File: src/rtl/xc_malu_ctrl.sv
// Request sequencer in front of xc_malu: decodes compact opcodes into xc_malu
// controls, holds them across the operation and returns the result in 32-bit beats.
module xc_malu_ctrl #(
  parameter int MAX_BUSY = 64
) (
  input  logic        clock,
  input  logic        resetn,
  input  logic        req_valid,
  output logic        req_ready,
  input  logic [3:0]  req_op,
  input  logic [2:0]  req_pw,
  input  logic        req_wide,
  input  logic [31:0] req_rs1,
  input  logic [31:0] req_rs2,
  input  logic [31:0] req_rs3,
  input  logic        req_kill,
  output logic        malu_valid,
  output logic        malu_flush,
  output logic [31:0] malu_rs1,
  output logic [31:0] malu_rs2,
  output logic [31:0] malu_rs3,
  output logic        malu_uop_div,
  output logic        malu_uop_rem,
  output logic        malu_uop_mul,
  output logic        malu_uop_madd,
  output logic        malu_uop_msub_1,
  output logic        malu_uop_msub_2,
  output logic        malu_uop_macc_1,
  output logic        malu_uop_macc_2,
  output logic        malu_mod_lh_sign,
  output logic        malu_mod_rh_sign,
  output logic        malu_mod_carryless,
  output logic        malu_pw_32,
  output logic        malu_pw_16,
  output logic        malu_pw_8,
  output logic        malu_pw_4,
  output logic        malu_pw_2,
  input  logic [63:0] malu_result,
  input  logic        malu_ready,
  output logic        rsp_valid,
  input  logic        rsp_ready,
  output logic [31:0] rsp_data,
  output logic        rsp_hi,
  output logic        rsp_err,
  output logic [1:0]  dbg_state
);
  localparam int CW = $clog2(MAX_BUSY + 1);

  typedef enum logic [1:0] {IDLE, BUSY, RSP_LO, RSP_HI} state_t;

  state_t        state;
  logic [CW-1:0] busy_cnt;
  logic          wide_q;
  logic [31:0]   res_hi;
  logic          timeout;

  logic [7:0] dec_uop;
  logic       dec_lh;
  logic       dec_rh;
  logic       dec_cl;
  logic [4:0] dec_pw;
  logic       dec_legal;

  // uop bits, msb first: div rem mul madd msub_1 msub_2 macc_1 macc_2; pw bits: 32 16 8 4 2
  always_comb begin
    dec_uop   = '0;
    dec_lh    = 1'b0;
    dec_rh    = 1'b0;
    dec_cl    = 1'b0;
    dec_legal = 1'b1;
    case (req_pw)
      3'd1:    dec_pw = 5'b01000;
      3'd2:    dec_pw = 5'b00100;
      3'd3:    dec_pw = 5'b00010;
      3'd4:    dec_pw = 5'b00001;
      default: dec_pw = 5'b10000;
    endcase
    case (req_op)
      4'd0:  begin dec_uop = 8'b1000_0000; dec_lh = 1'b1; dec_rh = 1'b1; dec_pw = 5'b10000; end
      4'd1:  begin dec_uop = 8'b1000_0000; dec_pw = 5'b10000; end
      4'd2:  begin dec_uop = 8'b0100_0000; dec_lh = 1'b1; dec_rh = 1'b1; dec_pw = 5'b10000; end
      4'd3:  begin dec_uop = 8'b0100_0000; dec_pw = 5'b10000; end
      4'd4:  dec_uop = 8'b0010_0000;
      4'd5:  begin dec_uop = 8'b0010_0000; dec_lh = 1'b1; dec_rh = 1'b1; end
      4'd6:  begin dec_uop = 8'b0010_0000; dec_cl = 1'b1; end
      4'd7:  dec_uop = 8'b0001_0000;
      4'd8:  dec_uop = 8'b0000_1000;
      4'd9:  dec_uop = 8'b0000_0100;
      4'd10: dec_uop = 8'b0000_0010;
      4'd11: dec_uop = 8'b0000_0001;
      default: dec_legal = 1'b0;
    endcase
  end

  assign timeout    = (busy_cnt == CW'(MAX_BUSY - 1));
  assign malu_flush = resetn && (state == BUSY) && (req_kill || malu_ready || timeout);
  assign dbg_state  = state;

  // req and rsp are valid/ready channels: a transfer happens on a rising edge where
  // both are high, and the payload is held unchanged while valid waits for ready.
  always_ff @(posedge clock) begin
    if (!resetn) begin
      state      <= IDLE;
      req_ready  <= 1'b0;
      malu_valid <= 1'b0;
      rsp_valid  <= 1'b0;
      rsp_data   <= '0;
      rsp_hi     <= 1'b0;
      rsp_err    <= 1'b0;
      malu_rs1   <= '0;
      malu_rs2   <= '0;
      malu_rs3   <= '0;
      {malu_uop_div, malu_uop_rem, malu_uop_mul, malu_uop_madd,
       malu_uop_msub_1, malu_uop_msub_2, malu_uop_macc_1, malu_uop_macc_2} <= '0;
      {malu_mod_lh_sign, malu_mod_rh_sign, malu_mod_carryless} <= '0;
      {malu_pw_32, malu_pw_16, malu_pw_8, malu_pw_4, malu_pw_2} <= '0;
      busy_cnt   <= '0;
      wide_q     <= 1'b0;
      res_hi     <= '0;
    end else begin
      case (state)
        IDLE: begin
          req_ready <= 1'b1;
          if (req_valid && req_ready) begin
            req_ready <= 1'b0;
            malu_rs1  <= req_rs1;
            malu_rs2  <= req_rs2;
            malu_rs3  <= req_rs3;
            {malu_uop_div, malu_uop_rem, malu_uop_mul, malu_uop_madd,
             malu_uop_msub_1, malu_uop_msub_2, malu_uop_macc_1, malu_uop_macc_2} <= dec_uop;
            {malu_mod_lh_sign, malu_mod_rh_sign, malu_mod_carryless} <= {dec_lh, dec_rh, dec_cl};
            {malu_pw_32, malu_pw_16, malu_pw_8, malu_pw_4, malu_pw_2} <= dec_pw;
            wide_q    <= req_wide;
            busy_cnt  <= '0;
            if (dec_legal) begin
              state      <= BUSY;
              malu_valid <= 1'b1;
            end else begin
              state     <= RSP_LO;
              rsp_valid <= 1'b1;
              rsp_err   <= 1'b1;
              rsp_hi    <= 1'b0;
              rsp_data  <= '0;
            end
          end
        end
        BUSY: begin
          if (req_kill) begin
            state      <= IDLE;
            malu_valid <= 1'b0;
            req_ready  <= 1'b1;
          end else if (malu_ready) begin
            state      <= RSP_LO;
            malu_valid <= 1'b0;
            rsp_valid  <= 1'b1;
            rsp_err    <= 1'b0;
            rsp_hi     <= 1'b0;
            rsp_data   <= malu_result[31:0];
            res_hi     <= malu_result[63:32];
          end else if (timeout) begin
            state      <= RSP_LO;
            malu_valid <= 1'b0;
            rsp_valid  <= 1'b1;
            rsp_err    <= 1'b1;
            rsp_hi     <= 1'b0;
            rsp_data   <= '0;
          end else if (busy_cnt != CW'(MAX_BUSY)) begin
            busy_cnt <= busy_cnt + CW'(1);
          end
        end
        RSP_LO: begin
          if (rsp_ready) begin
            if (wide_q && !rsp_err) begin
              state    <= RSP_HI;
              rsp_data <= res_hi;
              rsp_hi   <= 1'b1;
            end else begin
              state     <= IDLE;
              rsp_valid <= 1'b0;
              rsp_data  <= '0;
              rsp_err   <= 1'b0;
              req_ready <= 1'b1;
            end
          end
        end
        RSP_HI: begin
          if (rsp_ready) begin
            state     <= IDLE;
            rsp_valid <= 1'b0;
            rsp_data  <= '0;
            rsp_hi    <= 1'b0;
            req_ready <= 1'b1;
          end
        end
        default: state <= IDLE;
      endcase
    end
  end
endmodule
File: config.mk
export PLATFORM = asap7
export DESIGN_NAME = xc_malu_ctrl
export DESIGN_NICKNAME = d
export VERILOG_FILES = /design/src/rtl/xc_malu_ctrl.sv
export SDC_FILE = /design/constraint.sdc
export NUM_CORES = 1
export LEC_CHECK = 0
export BUFFER_PORTS_ARGS = -buffer_cell BUFx2_ASAP7_75t_R
export CORE_MARGIN = 1
export CORE_UTILIZATION = 56
export CORNER = BC
export DETAILED_ROUTE_END_ITERATION = 12
export GPL_ROUTABILITY_DRIVEN = 1
export PLACE_DENSITY = 0.88
export SLEW_MARGIN = 30
export SYNTH_ARGS = -nofsm -noshare
export SYNTH_HDL_FRONTEND = slang
export SYNTH_SLANG_ARGS = --single-unit
File: constraint.sdc
# times in ps, capacitances in fF
create_clock -name clock -period 450 [get_ports clock]
set_input_delay 45 -clock clock [delete_from_list [all_inputs] [get_ports clock]]
set_output_delay 45 -clock clock [all_outputs]
set_load 5 [all_outputs]
==> qor.yml, run 1 <==
synth_flop_cell: "DFFHQNx1"
drt_first_pass_iters: 4
drtAntennaViolNets: 0
end_kind: "flop"
hold_class: "input pin to flop"
clockBufferDepth: 2
dieArea_sq_um: 279
die_w_microns: 16.7
clock_skew_ps: 5.14
setup.worst_path.start_class: "flop"
place.gp.congestion: 0.560
drt-initial-drc-count: 279
initial_utilization_pct: 56.7
p_seq_share_pct: 37.7
syn-cell-area_sq_um: 121
syn-num-nets: 1127
area_growth_pct: 25.0
ys_seq_area_share_pct: 45.8
power.density_mw_per_mm2: 16700
nets: 1425
grt-ovfl-total: 0
combPwrFrac_pct: 39.1
hold_viol_final: 0
hold_ws_ps: 2.35
grt_first_pass_wirelength_mm: 4.46
drt-total-wl_mm: 2.89
path_clk_slew_ps: 18
synth.ff_latch_count: 190
required_ps: 507
criticalPathCategory: "flop to flop"
drv_slew: 0
num_antenna_cells: 0
slew_headroom_pct: 31.2
power.internal_mw: 1.62
clk_latency_ps: 65
grt_max_degree: 130
utilization_pct: 70.8
cts_sinks: 190
avgSynthCellArea_sq_um: 0.127
p_sw_mw: 0.900
postSynthCellCount: 953
cts-hold-fix-buffers: 22
tightestPinTransition_ps: 220
ctsResizeCount: 0
die_y_microns: 16.7
p_leak_nw: 99.6
drt-vias-per-instance: 7.15
ioPinCount: 326
drive_gt1_share_pct: 55.4
setup_viol: 0
tritoncts: "done"
post-cts-setup-buffers: 0
arrival_ps: 363
tns_ps: 0
critPathMaxFanout: 38
fp.coreArea_sq_um: 213
cts_root_buf: "BUFx4"
rsz0062_at_grt: "no"
ys_warn_count: 1
dpl.hpwl_mm: 2.05
track_usage_pct: 12.1
status: "complete, no violations"
power_frac_clock_pct: 23.2
fmax_mhz: 3260
min_period_ps: 306
drv_cap: 0
rows: 54
drc_errors: 0
async_reset_ff_share_pct: 0
finalCritPeriodShare_pct: 68.1
numCtsBuffers: 17
yosysUniqueCellTypes: 36
peakVddDrop_mv: 5.21
swShare_pct: 35.7
routedWlPerCell_microns: 2.10
cts_max_level: 4
grt_pass1_vias: 9125
via_count: 9816
port_buffers: 325
==> cell usage after synthesis, types with 2 or more instances <==
master / n / area share [%]
INVx1: 198 / 7.2
DFFHQNx1: 190 / 46
OA211x2: 164 / 16
OR2x2: 101 / 7.3
BUFx2: 69 / 4.2
AO21x1: 43 / 3.1
NAND2x1: 41 / 3.0
AO32x1: 38 / 3.7
AND2x2: 19 / 1.4
AND3x1: 13 / 0.94
OA21x2: 12 / 1.0
AND5x1: 8 / 0.77
BUFx3: 6 / 0.43
OAI21x1: 6 / 0.58
AND4x1: 5 / 0.42
OR3x1: 5 / 0.36
AOI21x1: 4 / 0.39
BUFx6f: 4 / 0.48
NOR2x1: 4 / 0.29
OR5x1: 4 / 0.39
OR4x1: 3 / 0.25
BUFx12f: 2 / 0.43
==> power groups by stage <==
stage          Sequential [mW]  Combinational, mW  Clock [mW]
6_report                 0.950              0.985       0.585
5_1_grt                  0.955               1.02       0.605
2_1_floorplan            0.963              0.797           0
4_1_cts                  0.951              0.980       0.587
3_3_place_gp             0.972              0.965           0
3_5_place_dp             0.974              0.972           0
==> logic make-up after synthesis <==
kind of cell | share of synthesized area [%]
AO/OA/AOI/OAI | 25.4
XOR/XNOR | 0.133
buffers and inverters | 12.7
flip-flops | 45.8
AND/OR/NAND/NOR | 15.9
==> metrics by stage <==
stage / total power [mW] / cells / instance area (sq um) / setup slack [ps]
6_report: 2.52 / 1372 / 151 / 144
5_1_grt: 2.58 / 1372 / 151 / 133
4_1_cts: 2.52 / 1363 / 150 / 158
3_5_place_dp: 1.95 / 1309 / 142 / 156
3_3_place_gp: 1.94 / 1309 / 142 / 155
2_1_floorplan: 1.76 / 953 / 121 / 240
==> routing by layer <==
metal	global-route usage, %	wire [microns]	vias to the layer above
M7	0	1	-
M1	-	-	3781
M2	26.0	935	4962
M3	23.8	1350	831
M6	0	0	2
M4	4.48	382	234
M5	5.32	216	6
==> worst paths after layout <==
| path | startpoint | endpoint | slack, ps | cells after the start |
|---|---|---|---|---|
| setup / recovery | dbg_state[1] | rsp_data[29] | 144 | 5 |
| hold / removal | malu_result[37] | res_hi[5] | 2 | 2 |
| setup reg to reg | dbg_state[1] | rsp_data[29] | 144 | 5 |
| hold reg to reg | req_ready | req_ready | 47 | 2 |
==> flip-flops by register name (all words and copies together) (netlist names), 2 cells and up <==
name,cells
malu_rs1,32
malu_rs3,32
rsp_data,32
malu_rs2,32
busy_cnt,7
res_hi,32
dbg_state,2
==> placed cells by master, fill, tap and decap left out, types with 2 or more instances in the layout <==
cell type,n
BUFx6f,2
OR2x2,101
OR3x1,4
AOI21x1,4
OAI21x1,6
CKINVDCx6p67,3
BUFx12,2
NOR2x1,4
NAND2x1,41
AND3x1,13
OA211x2,164
OR3x2,2
AO32x1,38
BUFx3,2
INVx8,2
AND4x2,2
AND5x1,8
CKINVDCx8,2
BUFx10,16
AND4x1,4
INVx6,2
OR4x1,3
OA21x2,12
OR5x1,4
DFFHQNx1,190
BUFx2,355
AO21x1,43
INVx1,198
AND2x2,19
==> critical path, stage by stage, from the launching register on <==
cell and delay [ps]:
DFFHQNx1 69, INVx1 26, OR3x1 25, OA22x2 50
NAND2x2 66, OA211x2 35
==> cell type report <==
type | count | area, sq um
repair buffers | 360 | 26.7
fillers | 1004 | 62.2
clock buffers | 21 | 4.39
clock inverters | 11 | 2.67
well taps | 108 | 3.15
inverters | 199 | 8.72
flip-flops and latches | 190 | 55.4
multi-input cells | 483 | 50.1
No activity file was read; power rests on OpenSTA's default activity.
==> run 2, diff against run 1 <==
--- a/config.mk
+++ b/config.mk
@@ -7,11 +7,11 @@
 export LEC_CHECK = 0
 export BUFFER_PORTS_ARGS = -buffer_cell BUFx2_ASAP7_75t_R
 export CORE_MARGIN = 1
-export CORE_UTILIZATION = 56
+export CORE_UTILIZATION = 52
 export CORNER = BC
 export DETAILED_ROUTE_END_ITERATION = 12
 export GPL_ROUTABILITY_DRIVEN = 1
-export PLACE_DENSITY = 0.88
+export PLACE_DENSITY = 0.82
 export SLEW_MARGIN = 30
 export SYNTH_ARGS = -nofsm -noshare
 export SYNTH_HDL_FRONTEND = slang
==> constraint.sdc (replaced) <==
# times in ps, capacitances in fF
create_clock -name clock -period 300 [get_ports clock]
set_input_delay 30 -clock clock [delete_from_list [all_inputs] [get_ports clock]]
set_output_delay 30 -clock clock [all_outputs]
set_load 5 [all_outputs]
==> run 2 against run 1 <==
  * Clock-buffer cell count down 1
  * Register-to-register slack worse by 84 ps
  * Final area up 3.2%
  * Sequential cell count unchanged
  * Sequential power up 49%
  * Critical path depth unchanged
  * Clock power up 40%
  * Total power up 49%
  * Die area up 6.7%
  * First-iteration DRC count up 17%
==> qor.yml, run 2 (synthesized netlist as in run 1, its figures left out) <==
peakVddDrop_mv: 8.05  # +55%
power.total_mw: 3.75  # +49%
setup.worst_path.start_class: "flop"
clockBufferDepth: 2  # unchanged
holdPathStages: 3  # +1
path_clk_slew_ps: 16  # -2 ps
dpl.hpwl_mm: 2.12  # +3.4%
ctsResizeCount: 0  # unchanged
final_common_cell: "BUFx2"
critPathMaxStageDelay_ps: 58  # -11 ps
area_growth_pct: 29.1
nets: 1500  # +5.3%
rows: 56  # +3.7%
rrSetupSlack_ps: 60  # -84 ps
cts_max_level: 4  # unchanged
clk_latency_ps: 64  # -2 ps
drv_cap: 0  # unchanged
hold_class: "input pin to flop"
crit_chain: "NOR3x2 > AND5x1 > OR3x4 > AND2x2 > BUFx2"
setup_viol: 0  # unchanged
end_kind: "output pin"
drt_first_pass_iters: 4  # unchanged
drt-total-wl_mm: 3.04  # +5.2%
critPathMaxFanout: 7  # -82%
finalCritPeriodShare_pct: 90.6
drc_errors: 0  # unchanged
via_count: 10302  # +5.0%
arrival_ps: 242  # -121 ps
drive_gt1_share_pct: 57.9  # +2.5 points
hold_ws_ps: 1.41  # -0.941 ps
worstHoldStart: "malu_result[22]"
r2r_cells: 5  # unchanged
layout_common_cells: "419 x BUFx2, 198 x INVx1, 190 x DFFHQNx1, 164 x OA211x2, 101 x OR2x2"
hold_viol_final: 0  # unchanged
clock_skew_ps: 5.28  # +0.146 ps
port_buffers: 325  # unchanged
track_usage_pct: 11.9  # -0.21 points
grt-ovfl-total: 0  # unchanged
drv_slew: 0  # unchanged
status: "complete, no violations"
numCtsBuffers: 17  # unchanged
dieArea_sq_um: 297  # +6.7%
grt_pass1_vias: 9286  # +1.8%
die_w_microns: 17.2  # +3.3%
routedWlPerCell_microns: 2.09  # -0.53%
die_y_microns: 17.2  # +3.3%
required_ps: 270  # -237 ps
grt_max_degree: 83  # -36%
p_leak_nw: 103  # +3.2%
place.gp.congestion: 0.570  # +1.8%
ioPinCount: 326  # unchanged
fp.coreArea_sq_um: 229  # +7.5%
hold-path-endpoint: "rsp_data[22]"
grt_first_pass_wirelength_mm: 4.67  # +4.9%
drtAntennaViolNets: 0  # unchanged
drt-vias-per-instance: 7.10  # -0.76%
min_period_ps: 272
rsz0062_at_grt: "no"
rr_endpoint: "malu_rs3[4]"
cts_sinks: 190  # unchanged
tightestPinTransition_ps: 169  # -51.5 ps
power.density_mw_per_mm2: 24000  # +44%
tritoncts: "done"
fmax_mhz: 3680
num_antenna_cells: 0  # unchanged
critPathSlowestCell: "DFFHQNx1"
slew_headroom_pct: 47.3  # +16 points
tns_ps: 0  # unchanged
initial_utilization_pct: 52.7  # -4.0 points
drt-initial-drc-count: 326  # +17%
rr_startpoint: "dbg_state[0]"
cts_root_buf: "BUFx4"
criticalPathCategory: "flop to output pin"
[run 2: report_power, final]
| part | internal, mW | leakage [nW] | switching (mW) |
|---|---|---|---|
| combinational | 0.652 | 66.8 | 0.856 |
| clock | 0.407 | 4.93 | 0.411 |
| sequential | 1.34 | 31.1 | 0.0819 |
[run 2: worst max-delay path: cells and delay by family, from the launching register on]
| kind | cells | cell delay [ps] |
|---|---|---|
| DFF | 1 | 58 |
| buffers and inverters | 1 | 19 |
| and+or+nand+nor | 4 | 100 |
[run 2: final cells by class]
cell class                      instances  area, sq um
Clock inverter                         12         2.38
Sequential cell                       190         55.4
Tap cell                              112         3.27
Fill cell                            1166         73.4
Multi-Input combinational cell        483         50.1
Timing Repair Buffer                  435         32.1
Clock buffer                           20         3.99
Inverter                              199         8.72
[run 2: metal layers]
layer | vias to the layer above | GRT usage, % | wire length, microns
M7 | - | 0 | 0
M2 | 5197 | 26.2 | 1020
M6 | 0 | 0 | 0
M3 | 942 | 23.1 | 1390
M1 | 3931 | - | -
M4 | 232 | 4.20 | 409
M5 | 0 | 5.06 | 222
[run 2: timing repair]
action / in CTS / in global routing
hold buffers: 73 / 20
setup buffers: 0 / 0
hold endpoints to repair: 43 / 20
setup endpoints to repair: 0 / 0
[run 2: stage by stage]
stage	worst slack (ps)	utilization, %	area (sq um)	instances
3_5_place_dp	67.2	62.3	143	1326
5_1_grt	20.7	68.0	156	1451
6_report	28.3	68.0	156	1451
2_1_floorplan	90.4	-	121	953
3_3_place_gp	70.9	62.3	143	1326
4_1_cts	26.8	67.4	155	1431
[run 2: how the worst max path moves through the flow]
stage | start | to | slack, ps | cells after the start
after floorplan | dbg_state[1] | res_hi[10] | 90 | 7
after global placement | busy_cnt[0] | rsp_err | 71 | 6
after detailed placement | dbg_state[0] | malu_rs3[4] | 67 | 5
after CTS | busy_cnt[1] | malu_flush | 27 | 5
after global routing | busy_cnt[0] | malu_flush | 21 | 5
final | busy_cnt[1] | malu_flush | 28 | 5
==> run 3, diff against run 2 <==
--- a/config.mk
+++ b/config.mk
@@ -11,6 +11,7 @@
 export CORNER = BC
 export DETAILED_ROUTE_END_ITERATION = 12
 export GPL_ROUTABILITY_DRIVEN = 1
+export HOLD_SLACK_MARGIN = 2.0
 export PLACE_DENSITY = 0.82
 export SLEW_MARGIN = 30
 export SYNTH_ARGS = -nofsm -noshare
==> run 3 against run 2 <==
  * Die area did not move
  * Worst hold slack improved by 1.9 ps
  * Maximum frequency is 0.11% higher
  * Final area grew 4.1%
  * Register-to-register slack got worse by 4 ps
  * First-iteration DRC count fell by 17%
  * Sequential power hardly changed
  * Largest power group unchanged
==> qor.yml, run 3 (synthesized netlist as in run 1, its figures left out) <==
status: "complete, no violations"
final_common_cell: "BUFx2"
required_ps: 270  # about the same
post-cts-setup-buffers: 0  # unchanged
end_kind: "output pin"
clock_skew_ps: 5.29  # +0.00785 ps
drv_slew: 0  # unchanged
drv_cap: 0  # unchanged
layout_common_cells: "506 x BUFx2, 198 x INVx1, 190 x DFFHQNx1, 164 x OA211x2, 101 x OR2x2"
tns_ps: 0  # unchanged
peakVddDrop_mv: 8.07  # +0.25%
cts_root_buf: "BUFx4"
initial_utilization_pct: 52.7  # unchanged
nets: 1587  # +5.8%
num_antenna_cells: 0  # unchanged
die_w_microns: 17.2  # unchanged
hold_viol_final: 0  # unchanged
grt_first_pass_wirelength_mm: 4.82  # +3.1%
grt_max_degree: 83  # unchanged
fmax_mhz: 3680  # +0.11%
slew_headroom_pct: 40.6  # -6.7 points
cts_max_level: 4  # unchanged
numCtsBuffers: 17  # unchanged
hold_class: "input pin to flop"
track_usage_pct: 12.3  # +0.36 points
drc_errors: 0  # unchanged
path_clk_slew_ps: 15  # about the same
cts_sinks: 190  # unchanged
rows: 56  # unchanged
routedWlPerCell_microns: 2.07  # -0.90%
finalCritPeriodShare_pct: 90.5  # -0.098 points
power.density_mw_per_mm2: 23300  # -3.0%
dp_slack_ps: 67.2  # unchanged
grt_pass1_vias: 9602  # +3.4%
drt-total-wl_mm: 3.19  # +5.0%
arrival_ps: 241  # about the same
die_y_microns: 17.2  # unchanged
tightestPinTransition_ps: 190  # +21.5 ps
drt-initial-drc-count: 269  # -17%
setup_viol: 0  # unchanged
drt_first_pass_iters: 4  # unchanged
fp.coreArea_sq_um: 229  # unchanged
port_buffers: 325  # unchanged
drive_gt1_share_pct: 60.4  # +2.6 points
place.gp.congestion: 0.570  # unchanged
clk_latency_ps: 64  # about the same
setup.worst_path.start_class: "flop"
grt-ovfl-total: 0  # unchanged
area_growth_pct: 34.3
drt-vias-per-instance: 6.98  # -1.7%
criticalPathCategory: "flop to output pin"
drtAntennaViolNets: 0  # unchanged
tritoncts: "done"
dpl.hpwl_mm: 2.12  # unchanged
ctsResizeCount: 0  # unchanged
p_leak_nw: 107  # +3.7%
critPathMaxFanout: 7  # unchanged
clockBufferDepth: 2  # unchanged
ioPinCount: 326  # unchanged
cts-hold-fix-buffers: 130  # +78%
dieArea_sq_um: 297  # unchanged
rsz0062_at_grt: "no"
setup_slack_ps: 28.6  # +0.293 ps
via_count: 10739  # +4.2%
min_period_ps: 271  # -0.293 ps
## run 3: area by class of cell
type                       instances  area (sq um)
tap                              112          3.27
timing repair buffer             522          38.5
clock buffer                      20          3.99
sequential                       190          55.4
multi-input combinational        483          50.1
clock inverter                    12          2.38
fill                            1069          67.1
inverter                         199          8.72
## run 3: critical path, cell delays in order, from the launching register on
cell	delay, ps
DFFHQNx1	58
NOR3x2	22
AND5x1	26
OR3x4	34
AND2x2	17
BUFx2	19
## run 3: power breakdown
| part | switching, mW | leakage [nW] | internal, mW | total [mW] |
|---|---|---|---|---|
| sequential | 0.0834 | 31.1 | 1.34 | 1.42 |
| clock | 0.410 | 4.93 | 0.407 | 0.816 |
| combinational | 0.869 | 70.6 | 0.672 | 1.54 |
## run 3: path summary, 6_finish.rpt
kind / startpoint / end / slack, ps / cells after the start
min: req_op[3] / malu_uop_div / 3 / 4
max reg2reg: dbg_state[0] / malu_rs3[30] / 56 / 5
min reg2reg: malu_pw_8 / malu_pw_8 / 47 / 2
max: busy_cnt[1] / malu_flush / 29 / 5
## run 3: layer usage
layer  GRT usage [%]  vias up  wire length [microns]
M7                 0        -                      3
M6                 0        2                      0
M5              5.38        2                    216
M4              4.17      221                    398
M3              23.8      939                   1490
M2              27.0     5470                   1080
M1                 -     4105                      -
## run 3: metrics by stage
stage / total power, mW / util [%] / cell area [sq um] / std cells / hold WS, ps
6_report: 3.78 / 70.8 / 162 / 1538 / 3.30
5_1_grt: 3.87 / 70.8 / 162 / 1538 / 1.75
4_1_cts: 3.76 / 69.2 / 159 / 1488 / 2.03
3_5_place_dp: 2.93 / 62.3 / 143 / 1326 / 47.1
3_3_place_gp: 2.92 / 62.3 / 143 / 1326 / 47.0
2_1_floorplan: 2.64 / - / 121 / 953 / 41.1
